**config.mk**
```make
export PLATFORM = asap7
export DESIGN_NAME = period_meter
export DESIGN_NICKNAME = d
export VERILOG_FILES = /design/src/rtl/period_meter.sv
export SDC_FILE = /design/constraint.sdc
export NUM_CORES = 1
export LEC_CHECK = 0
export BUFFER_PORTS_ARGS = -buffer_cell BUFx2_ASAP7_75t_R
export CAP_MARGIN = 10
export CORE_MARGIN = 2.5
export CORE_UTILIZATION = 40
export CORNER = BC
export CTS_BUF_LIST = BUFx8_ASAP7_75t_R
export DETAILED_ROUTE_END_ITERATION = 16
export PLACE_DENSITY = 0.67
export SYNTH_ARGS = -nofsm -noshare
export SYNTH_HDL_FRONTEND = slang
export SYNTH_SLANG_ARGS = --single-unit
```
**constraint.sdc**
```tcl
# times in ps, capacitances in fF
create_clock -name Clk -period 580 [get_ports Clk]
set_input_delay 116 -clock Clk [delete_from_list [all_inputs] [get_ports Clk]]
set_output_delay 116 -clock Clk [all_outputs]
set_load 10 [all_outputs]
```
**src/rtl/period_meter.sv**
```systemverilog
// Period and high-time meter for a slow asynchronous square wave, counted in Clk cycles.
// Results are registered and announced with a one-cycle Valid strobe.
module period_meter #(
  parameter int unsigned          CNT_W   = 24,
  parameter logic [CNT_W-1:0]     MAX_CNT = {CNT_W{1'b1}}
) (
  input  logic             Clk,
  input  logic             Reset,
  input  logic             Enable,
  input  logic             Sig_In,
  output logic [CNT_W-1:0] Period,
  output logic [CNT_W-1:0] High_Time,
  output logic             Valid,
  output logic             Timeout,
  output logic             Busy
);

  typedef enum logic [1:0] {
    S_IDLE = 2'd0,
    S_ARM  = 2'd1,
    S_MEAS = 2'd2
  } state_e;

  state_e           state_q, state_d;
  logic             s1_q, s2_q, s3_q;
  logic [CNT_W-1:0] cnt_q, cnt_d;
  logic [CNT_W-1:0] hcnt_q, hcnt_d;
  logic             hfrozen_q, hfrozen_d;
  logic [CNT_W-1:0] period_q, period_d;
  logic [CNT_W-1:0] high_q, high_d;
  logic             valid_q, valid_d;
  logic             timeout_q, timeout_d;
  logic             busy_q, busy_d;
  logic             rise_c, fall_c;

  // Two-flop synchroniser plus a history flop; both edges see the same latency.
  always_ff @(posedge Clk or posedge Reset) begin
    if (Reset) begin
      s1_q <= 1'b0;
      s2_q <= 1'b0;
      s3_q <= 1'b0;
    end else begin
      s1_q <= Sig_In;
      s2_q <= s1_q;
      s3_q <= s2_q;
    end
  end

  assign rise_c = s2_q & ~s3_q;
  assign fall_c = ~s2_q & s3_q;

  always_ff @(posedge Clk or posedge Reset) begin
    if (Reset) begin
      state_q   <= S_IDLE;
      cnt_q     <= '0;
      hcnt_q    <= '0;
      hfrozen_q <= 1'b0;
      period_q  <= '0;
      high_q    <= '0;
      valid_q   <= 1'b0;
      timeout_q <= 1'b0;
      busy_q    <= 1'b0;
    end else begin
      state_q   <= state_d;
      cnt_q     <= cnt_d;
      hcnt_q    <= hcnt_d;
      hfrozen_q <= hfrozen_d;
      period_q  <= period_d;
      high_q    <= high_d;
      valid_q   <= valid_d;
      timeout_q <= timeout_d;
      busy_q    <= busy_d;
    end
  end

  // Next-state: arm on enable, measure rise-to-rise, abort when cnt saturates.
  always_comb begin
    state_d   = state_q;
    cnt_d     = cnt_q;
    hcnt_d    = hcnt_q;
    hfrozen_d = hfrozen_q;
    period_d  = period_q;
    high_d    = high_q;
    valid_d   = 1'b0;
    timeout_d = timeout_q;

    if (!Enable) begin
      state_d   = S_IDLE;
      cnt_d     = '0;
      hcnt_d    = '0;
      hfrozen_d = 1'b0;
    end else begin
      case (state_q)
        S_IDLE: state_d = S_ARM;
        S_ARM: begin
          if (rise_c) begin
            cnt_d     = CNT_W'(1);
            hcnt_d    = CNT_W'(1);
            hfrozen_d = 1'b0;
            state_d   = S_MEAS;
          end
        end
        S_MEAS: begin
          if (rise_c) begin
            period_d  = cnt_q;
            high_d    = hcnt_q;
            valid_d   = 1'b1;
            timeout_d = 1'b0;
            cnt_d     = CNT_W'(1);
            hcnt_d    = CNT_W'(1);
            hfrozen_d = 1'b0;
          end else if (cnt_q == MAX_CNT) begin
            timeout_d = 1'b1;
            cnt_d     = '0;
            hcnt_d    = '0;
            hfrozen_d = 1'b0;
            state_d   = S_ARM;
          end else begin
            cnt_d = cnt_q + CNT_W'(1);
            // Freezing on the fall cycle itself keeps hcnt equal to t_fall - t_rise.
            if (fall_c) begin
              hfrozen_d = 1'b1;
            end else if (!hfrozen_q) begin
              hcnt_d = hcnt_q + CNT_W'(1);
            end
          end
        end
        default: state_d = S_IDLE;
      endcase
    end

    busy_d = (state_d != S_IDLE);
  end

  assign Period    = period_q;
  assign High_Time = high_q;
  assign Valid     = valid_q;
  assign Timeout   = timeout_q;
  assign Busy      = busy_q;

endmodule

```
==> summary.md, run 1 <==
| Metric | Value |
|---|---|
| Status | `complete, no violations` |
| Hold buffers post-CTS | `0` |
| Post-Layout Inst Area | `between 80 and 90 µm²` |
| Routed len/inst | `1.983 µm` |
| Residual DRC | `0` |
| Area share of and/or/nand/nor cells after synthesis | `between 15 and 20%` |
| R2R setup slack | `about 270 ps` |
| Total track usage | `~5.2%` |
| Pwr/cell area | `a little over 7000 nW/µm²` |
| Reg2reg start | `state_q[0]` |
| Final setup vio count | `0` |
| Syn Std Cell Area | `78.46 µm²` |
| Root Driver | `BUFx8` |
| Kind of critical path | `in2reg` |
| Final hold vios | `0` |
| Drt first pass iters | `4` |
| Max Slew Vio Count | `0` |
| Worst setup margin | `244.3 ps` |
| Vias in the first global route | `between 4000 and 5000` |
| Dpl hpwl | `~1100 µm` |
| Worst skew pair latency | `43 ps` |
| Crit. End Element | `flip-flop` |
| Yosys warning total | `1` |
| Cell variety after synth | `32` |
| Xor-xnor portion of the synthesized cell area | `less than 1%` |
| Leakage power | `between 40 and 50 nW` |
| Clock Path Buffers | `2` |
| Hold slack | `just over 30 ps` |
| First-pass GRT wire length | `2494 µm` |
| Post-CTS Setup Inserts | `0` |
| Die Ht | `around 19 µm` |
| Fin Setup TNS | `0 ps` |
| Worst hold path class | `reg2reg` |
| Final Util | `between 40 and 50%` |
| Clk sinks | `around 110` |
| Fin crit period | `~340 ps` |
| Final non-filler cell total | `787` |
| Yosys top cell by area | `DFFASRHQNx1` |
| DIE WIDTH | `19.00 µm` |
| CORE AREA | `around 190 µm²` |
| Die ar. | `around 360 µm²` |
| Final wirelength | `approximately 1600 µm` |
| Critical Path Start Type | `primary input` |
| Htree depth | `3` |
| Largest net degree at the start of global routing | `74` |
| Main combinational cell family by area after synthesis | `compound AO/OA/AOI/OAI gates` |
| CTS tree | `built` |
| I/O pins | `55` |
| FF+latch count, synth | `105` |
| Resized Gates After CTS | `0` |
| Max Cap Viol | `0` |
| # rows | `51` |
| Crit-path max FO | `30` |
| Initial Util | `40.90%` |
| Synth top area cells | `DFFASRHQNx1, OA21x2, INVx1` |
| Most frequent cells in the layout | `DFFASRHQNx1, TIEHIx1, INVx1, OA21x2, BUFx2` |
| Peak supply drop | `between 2 and 2.5 mV` |
| Vias per cell | `~6.9` |
| Critical Path End | `cnt_q[18]` |
| Compound-cell area share of the yosys netlist | `23.51%` |
| IO buf count | `54` |
| Area grow syn2layout | `14.50%` |
| First DRT Iteration DRCs | `252` |
| Fin crit share | `between 50% and 60%` |
| RSZ-0062 raised after global routing | `no` |
| Max Clk Rate | `slightly below 3000 MHz` |
| Share of cells above drive strength 1 | `~27%` |
| Most used DFF post-synth | `DFFASRHQNx1` |
| CP startpoint | `Enable` |
| CP Data Arrival Time | `around 370 ps` |
| Mean Syn Cell Area | `0.1456 µm²` |
| GPL Wtd Cong | `roughly 0.53` |
| Nets | `684` |
| Post-synthesis adder-cell area fraction | `less than 1%` |
| ANT nets after route | `0` |
| Number of inserted diodes | `0` |
| Relative slew slack | `16.68%` |
| Worst-path clk slew | `around 16 ps` |
| Via count | `around 5400` |
| FF-to-FF path depth | `4` |
| Congestion Overflow GR | `0` |
| DP Cell Count | `~770` |
| Post-synthesis sequential area ratio | `approximately 51%` |
| Placed cell area | `87.57 µm²` |
| Number of buffers created by CTS | `9` |
| Slew @ Worst Pin | `roughly 270 ps` |
| Fraction of registers with async set/reset | `between 90% and 100%` |
| Fin Clk Skew | `between 3 and 4 ps` |
| Cells after Synth | `~540` |
| Data required time of the worst path | `slightly above 600 ps` |
| Setup WS pre-CTS | `between 200 and 250 ps` |
| Final Power | `~0.64 mW` |
| Reg2reg end | `cnt_q[18]` |
| Synth top area share | `between 50% and 60%` |
| Filler Cell Count | `1008` |
-- cells by family (layout without fill, tap and decap cells) --
logic type | after synthesis | after routing
AO/OA/AOI/OAI | 170 | 170
XOR/XNOR | 3 | 3
adder cells (fa/ha/maj) | 1 | 1
buffers and inverters | 120 | 162
flip-flops | 105 | 105
other | 1 | 105
AND/OR/NAND/NOR | 139 | 139
-- registers in the layout (all words and copies together) (netlist names) --
register,cells
Busy,1
High_Time,24
Period,24
Timeout,1
Valid,1
cnt_q,24
hcnt_q,24
hfrozen_q,1
s1_q,1
s2_q,1
s3_q,1
state_q,2
-- routing by layer --
layer | track usage, % | up-vias | wire, µm
M1 | - | 2026 | -
M2 | 11.82 | 3053 | 613
M6 | 0 | 0 | 0
M3 | 10.64 | 307 | 800
M5 | 1.373 | 0 | 34
M7 | 0 | - | 0
M4 | 1.327 | 51 | 113
-- Yosys cell counts, types with 5 or more instances --
cell type,n
OR5x1,5
AND2x2,11
OR3x1,18
AND4x1,13
OAI21x1,17
OA21x2,62
BUFx3,5
OA211x2,21
AO21x1,43
AO221x1,13
NAND2x1,30
OR2x2,13
AND3x1,17
OR4x1,17
INVx1,89
NOR2x1,11
BUFx2,22
DFFASRHQNx1,105
-- area by class of cell --
| cell class | instances | area, µm² | share of cell area, % |
|---|---|---|---|
| clock buffers | 10 | 1.750 | 1.948 |
| clock inverters | 6 | 0.5103 | 0.5681 |
| inverters | 89 | 3.907 | 4.350 |
| multi-input cells | 313 | 32.09 | 35.72 |
| flip-flops and latches | 105 | 39.80 | 44.31 |
| well taps | 102 | 2.974 | 3.311 |
| tie cells | 105 | 4.593 | 5.113 |
| repair buffers | 57 | 4.199 | 4.675 |
-- how the worst min path moves through the flow --
stage	startpoint	to	slack, ps	depth (start not counted)
floorplan	s1_q	s2_q	31	1
global placement	s1_q	s2_q	31	1
detailed placement	s1_q	s2_q	32	1
CTS	s1_q	s2_q	32	1
global route	s1_q	s2_q	34	1
finish	s1_q	s2_q	31	1
-- power breakdown --
group	internal [mW]	leakage [nW]	total [mW]	switching (mW)
Clock	0.0844	1.90	0.182	0.0974
Combinational	0.0709	27.3	0.227	0.156
Sequential	0.221	11.0	0.232	0.0107
Total	0.376	40.2	0.641	0.265
-- critical path, cell delays in order --
cell and delay, ps:
BUFx2 17, AND3x1 67, OA211x2 83, OR2x2 45, OA211x2 39
Note: power is estimated with default switching activity, not from simulation.
==> inputs of run 2 (changes only) <==
clock period = 330 ps   (was 580 ps; I/O delays follow)
==> summary.md, run 2 (synthesized netlist as in run 1, its figures left out) <==
| Metric | Value |
|---|---|
| Status | `complete, no violations` |
| Data required time of the worst path | `367 ps (-249 ps)` |
| Final hold vios | `0 (unchanged)` |
| Worst-path clk slew | `15 ps (about the same)` |
| Worst path slowest cell | `DFFASRHQNx1` |
| Net Switching | `0.4596 mW (+74%)` |
| Max Cap Viol | `0 (unchanged)` |
| Final non-filler cell total | `790 (+0.38%)` |
| Root Driver | `BUFx8` |
| Via count | `5477 (+0.74%)` |
| Worst path buffer plus inverter count | `0 (-1)` |
| Reg2reg end | `cnt_q[20]` |
| Flop pwr share | `36.4% (+0.2 points)` |
| Comb pwr share | `35.8% (+0.3 points)` |
| DR WL M4 | `123 µm (+8.8%)` |
| Sequence of cells on the critical path | `OR4x1, OR4x1, OA211x2, OR2x2, OA211x2` |
| # rows | `51 (unchanged)` |
| Vias per cell | `6.933 (+0.35%)` |
| First-pass GRT wire length | `2518 µm (+0.96%)` |
| DIE WIDTH | `19.00 µm (unchanged)` |
| Worst hold path class | `in2reg` |
| GPL Wtd Cong | `0.5446 (+2.1%)` |
| Internal | `0.6593 mW (+75%)` |
| M2 usage | `11.81% (about the same)` |
| Max Slew Vio Count | `0 (unchanged)` |
| Layer with the highest usage | `M2` |
| Pwr/cell area | `12420 nW/µm² (+74%)` |
| Critical Path Start Type | `flip-flop` |
| Die ar. | `361.2 µm² (unchanged)` |
| Worst skew pair latency | `43 ps (about the same)` |
| Residual DRC | `0 (unchanged)` |
| Min-delay src | `Sig_In` |
| Clk sinks | `105 (unchanged)` |
| Hold buffers post-CTS | `0 (unchanged)` |
| Global Route M3 Usage | `10.78% (+0.14 points)` |
| Filler Cell Count | `994 (-1.4%)` |
| Number of inserted diodes | `0 (unchanged)` |
| Top delay family on crit path | `simple AND/OR/NAND/NOR gates` |
| Largest net degree at the start of global routing | `106 (+43%)` |
| Sw Ratio | `41.07% (-0.21 points)` |
| Die Ht | `19.00 µm (unchanged)` |
| Final setup vio count | `0 (unchanged)` |
| CP startpoint | `cnt_q[8]` |
| DR WL M3 | `815 µm (+1.9%)` |
| RSZ-0062 raised after global routing | `no` |
| Final Util | `46.98% (+0.15 points)` |
| Slew @ Worst Pin | `262.3 ps (-4.312 ps)` |
| Post-CTS Setup Inserts | `0 (unchanged)` |
| CTS tree | `built` |
| Fin Setup TNS | `0 ps (unchanged)` |
| Crit-path max FO | `25 (-17%)` |
| Fin crit period | `about 290 ps` |
| Clk pwr share | `27.8% (-0.6 points)` |
| Htree depth | `3 (unchanged)` |
| DP Cell Count | `774 (+0.39%)` |
| Number of buffers created by CTS | `9 (unchanged)` |
| Peak supply drop | `3.089 mV (+45%)` |
| Share of cells above drive strength 1 | `27.47% (about the same)` |
| Kind of critical path | `reg2reg` |
| Leakage power | `40.67 nW (+1.1%)` |
| Most frequent cells in the layout | `DFFASRHQNx1, TIEHIx1, INVx1, OA21x2, BUFx2` |
| CORE AREA | `191.8 µm² (unchanged)` |
| Vias in the first global route | `4901 (-0.26%)` |
| R2R setup slack | `43 ps (-227 ps)` |
| Dpl hpwl | `1107 µm (unchanged)` |
| First DRT Iteration DRCs | `157 (-38%)` |
| ANT nets after route | `0 (unchanged)` |
| Final wirelength | `1589 µm (+1.8%)` |
| Routed len/inst | `2.011 µm (+1.4%)` |
| Nets | `687 (+0.44%)` |
| Crit. End Element | `flip-flop` |
| Relative slew slack | `18.03% (+1.3 points)` |
| Hold path cells | `1 (unchanged)` |
| FF-to-FF path depth | `5 (+1)` |
| IO buf count | `54 (unchanged)` |
| Congestion Overflow GR | `0 (unchanged)` |
| CP Data Arrival Time | `324 ps (-47 ps)` |
| WL M2 | `609 µm (-0.65%)` |
| Initial Util | `40.90% (unchanged)` |
| Max Clk Rate | `3484 MHz` |
| GR Util M4 | `1.231% (-0.096 points)` |
| Clock Path Buffers | `2 (unchanged)` |
| Worst min-delay path endpoint | `s1_q` |
| Reg2reg start | `cnt_q[8]` |
| Fin crit share | `slightly below 90%` |
| Area grow syn2layout | `14.87%` |
| I/O pins | `55 (unchanged)` |
| Total track usage | `5.261% (+0.074 points)` |
| Resized Gates After CTS | `0 (unchanged)` |
| Drt first pass iters | `4 (unchanged)` |
| Max stage delay on crit path | `59 ps (-24 ps)` |
| Fin Clk Skew | `3.392 ps (+0.05572 ps)` |
==> run 2: power by group through the flow <==
stage               registers (mW)  logic [mW]  clock network [mW]
finish                       0.407       0.400               0.311
global placement             0.415       0.403                   0
CTS                          0.408       0.406               0.317
floorplan                    0.414       0.333                   0
detailed placement           0.416       0.405                   0
global route                 0.410       0.417               0.331
==> run 2: worst reg2reg max path: cells and delay by family, from the launching register on <==
family	cells	stage delay [ps]
flops	1	59
simple gates	3	125
compound gates	2	98
==> run 2: how the worst max path moves through the flow <==
stage / to / slack, ps / cells after the start
6_report: cnt_q[20] / 43 / 5
5_1_grt: cnt_q[20] / 39 / 5
3_5_place_dp: cnt_q[10] / 50 / 5
2_1_floorplan: Busy / 71 / 1
3_3_place_gp: cnt_q[17] / 55 / 5
4_1_cts: cnt_q[12] / 48 / 5
==> run 2: metrics by stage <==
| stage | hold WS [ps] | setup slack [ps] | area (µm²) | total power, mW |
|---|---|---|---|---|
| 2_1_floorplan | 30.83 | 70.71 | 83.00 | 0.7463 |
| 3_3_place_gp | 30.94 | 54.78 | 87.95 | 0.8182 |
| 3_5_place_dp | 31.82 | 49.75 | 87.95 | 0.8205 |
| 4_1_cts | 19.91 | 47.65 | 90.12 | 1.131 |
| 5_1_grt | 18.90 | 39.21 | 90.12 | 1.157 |
| 6_report | 21.67 | 42.95 | 90.12 | 1.119 |
==> run 2: per-layer routing <==
metal  vias up  part of all wire, %
M1        2032                    -
M2        3099                   38
M3         299                   51
M4          47                  7.7
M5           0                  2.5
M6           0                    0
M7           -                    0
==> run 2: area by class of cell <==
| cell class | instances | area (µm²) | share of cell area [%] |
|---|---|---|---|
| sequential | 105 | 39.80 | 44.17 |
| inverter | 89 | 3.907 | 4.336 |
| tie | 105 | 4.593 | 5.096 |
| clock inverter | 6 | 0.4228 | 0.4692 |
| tap | 102 | 2.974 | 3.300 |
| clock buffer | 10 | 1.750 | 1.941 |
| multi-input combinational | 313 | 32.09 | 35.61 |
| timing repair buffer | 60 | 4.578 | 5.080 |
==> inputs of run 3 (changes only) <==
CORE_UTILIZATION = 60   (was 40)
GPL_TIMING_DRIVEN = 0   (was not set)
PLACE_DENSITY = 0.9   (was 0.67)
==> summary.md, run 3 (synthesized netlist as in run 1, its figures left out) <==
| Metric | Value |
|---|---|
| Status | `complete, no violations` |
| Top delay family on crit path | `buffers and inverters` |
| Fin crit share | `80.55% (-6.4 points)` |
| Routed len/inst | `2.003 µm (-0.44%)` |
| First DRT Iteration DRCs | `138 (-12%)` |
| Number of inserted diodes | `0 (unchanged)` |
| Residual DRC | `0 (unchanged)` |
| Fin Clk Skew | `4.021 ps (+0.6291 ps)` |
| Relative slew slack | `72.34% (+54 points)` |
| Peak supply drop | `5.386 mV (+74%)` |
| GPL Wtd Cong | `0.5578 (+2.4%)` |
| Most frequent cells in the layout | `DFFASRHQNx1, TIEHIx1, INVx1, BUFx2, OA21x2` |
| Initial Util | `62.20% (+21 points)` |
| Reg2reg start | `state_q[1]` |
| Die Ht | `16.43 µm (-14%)` |
| Leakage power | `43.53 nW (+7.0%)` |
| Cell depth of the worst setup path | `9 (+4)` |
| Final Util | `73.30% (+26 points)` |
| Fin crit period | `265.8 ps (-21.24 ps)` |
| I/O pins | `55 (unchanged)` |
| Share of cells above drive strength 1 | `30.49% (+3.0 points)` |
| Fin Setup TNS | `0 ps (unchanged)` |
| Final hold vios | `0 (unchanged)` |
| Nets | `714 (+3.9%)` |
| Root Driver | `BUFx8` |
| Final setup vio count | `0 (unchanged)` |
| Vias per cell | `7.346 (+6.0%)` |
| Congestion Overflow GR | `0 (unchanged)` |
| DIE WIDTH | `16.43 µm (-14%)` |
| Clock Path Buffers | `2 (unchanged)` |
| First-pass GRT wire length | `2595 µm (+3.1%)` |
| CP startpoint | `state_q[1]` |
| Worst path slowest cell | `DFFASRHQNx1` |
| Min-delay src | `Sig_In` |
| R2R setup slack | `64 ps (+21 ps)` |
| Worst skew pair latency | `44 ps (about the same)` |
| # rows | `41 (-20%)` |
| Largest net degree at the start of global routing | `45 (-58%)` |
| Worst-path clk slew | `14 ps (about the same)` |
| Max Slew Vio Count | `0 (unchanged)` |
| CP Data Arrival Time | `295 ps (-29 ps)` |
| Crit. End Element | `flip-flop` |
| Hold path cells | `1 (unchanged)` |
| DR WL M4 | `224 µm (+82%)` |
| Resized Gates After CTS | `0 (unchanged)` |
| CORE AREA | `126.1 µm² (-34%)` |
| IO buf count | `54 (unchanged)` |
| DR WL M3 | `792 µm (-2.8%)` |
| Die ar. | `270.1 µm² (-25%)` |
| Vias in the first global route | `5179 (+5.7%)` |
| Reg2reg end | `High_Time[19]` |
| Clk sinks | `105 (unchanged)` |
| Number of buffers created by CTS | `9 (unchanged)` |
| CTS tree | `built` |
| Slew @ Worst Pin | `88.52 ps (-173.8 ps)` |
| Final wirelength | `1596 µm (+0.44%)` |
| RSZ-0062 raised after global routing | `no` |
| Htree depth | `3 (unchanged)` |
| Via count | `5855 (+6.9%)` |
| Max stage delay on crit path | `48 ps (-11 ps)` |
| Top Metal Used | `M5` |
| Area grow syn2layout | `17.84%` |
| Dpl hpwl | `1179 µm (+6.5%)` |
| Critical Path Start Type | `flip-flop` |
| Pwr/cell area | `12270 nW/µm² (-1.1%)` |
| Drt first pass iters | `6 (+2)` |
| FF-to-FF path depth | `9 (+4)` |
| WL M2 | `535 µm (-12%)` |
| Crit-path max FO | `10 (-60%)` |
| Post-CTS Setup Inserts | `0 (unchanged)` |
| Worst min-delay path endpoint | `s1_q` |
| Max Cap Viol | `0 (unchanged)` |
| Hold buffers post-CTS | `0 (unchanged)` |
| Sequence of cells on the critical path | `INVx1, AND3x1, BUFx2, NAND2x1, INVx1, BUFx3, BUFx2, NAND2x1, OA21x2` |
| ANT nets after route | `0 (unchanged)` |
| Worst hold path class | `in2reg` |
| Kind of critical path | `reg2reg` |
| Total track usage | `7.323% (+2.1 points)` |
| Worst path buffer plus inverter count | `5 (+5)` |
| Data required time of the worst path | `359 ps (-8 ps)` |
| Max Clk Rate | `3762 MHz (+8.0%)` |
-- run 3: per-layer routing --
layer / track usage (%) / vias up
M1: - / 2086
M2: 16.67 / 3229
M3: 14.55 / 490
M4: 2.714 / 50
M5: 1.869 / 0
M6: 0 / 0
M7: 0 / -
-- run 3: area by class of cell --
cell class	instances	area, µm²
Sequential cell	105	39.80
Fill cell	634	33.68
Multi-Input combinational cell	313	32.09
Tie cell	105	4.593
Timing Repair Buffer	56	4.578
Inverter	89	3.907
Buffer	31	2.624
Tap cell	82	2.391
Clock buffer	10	1.750
Clock inverter	6	0.7144
-- run 3: worst max-delay path by stage --
stage	endpoint	slack, ps
detailed placement	Period[3]	48
CTS	Period[3]	67
global route	Period[3]	53
global placement	hcnt_q[15]	13
finish	High_Time[19]	64
floorplan	Busy	71
-- run 3: report_power, final --
group	switching, mW	leakage [nW]	internal, mW
Sequential	0.0179	11.0	0.388
Combinational	0.278	30.6	0.131
Clock	0.171	1.88	0.148
-- run 3: through the flow --
| step | std cells | power (mW) | worst slack, ps | hold slack, ps | area [µm²] |
|---|---|---|---|---|---|
| after floorplan | 643 | 0.7463 | 70.71 | 30.83 | 83.00 |
| after global routing | 797 | 1.170 | 53.06 | 17.61 | 92.45 |
| after CTS | 797 | 1.140 | 67.45 | 20.20 | 92.45 |
| after detailed placement | 781 | 0.8269 | 48.25 | 31.29 | 89.99 |
| after global placement | 779 | 0.8211 | 13.48 | 30.91 | 89.33 |
| final | 797 | 1.135 | 64.20 | 20.07 | 92.45 |
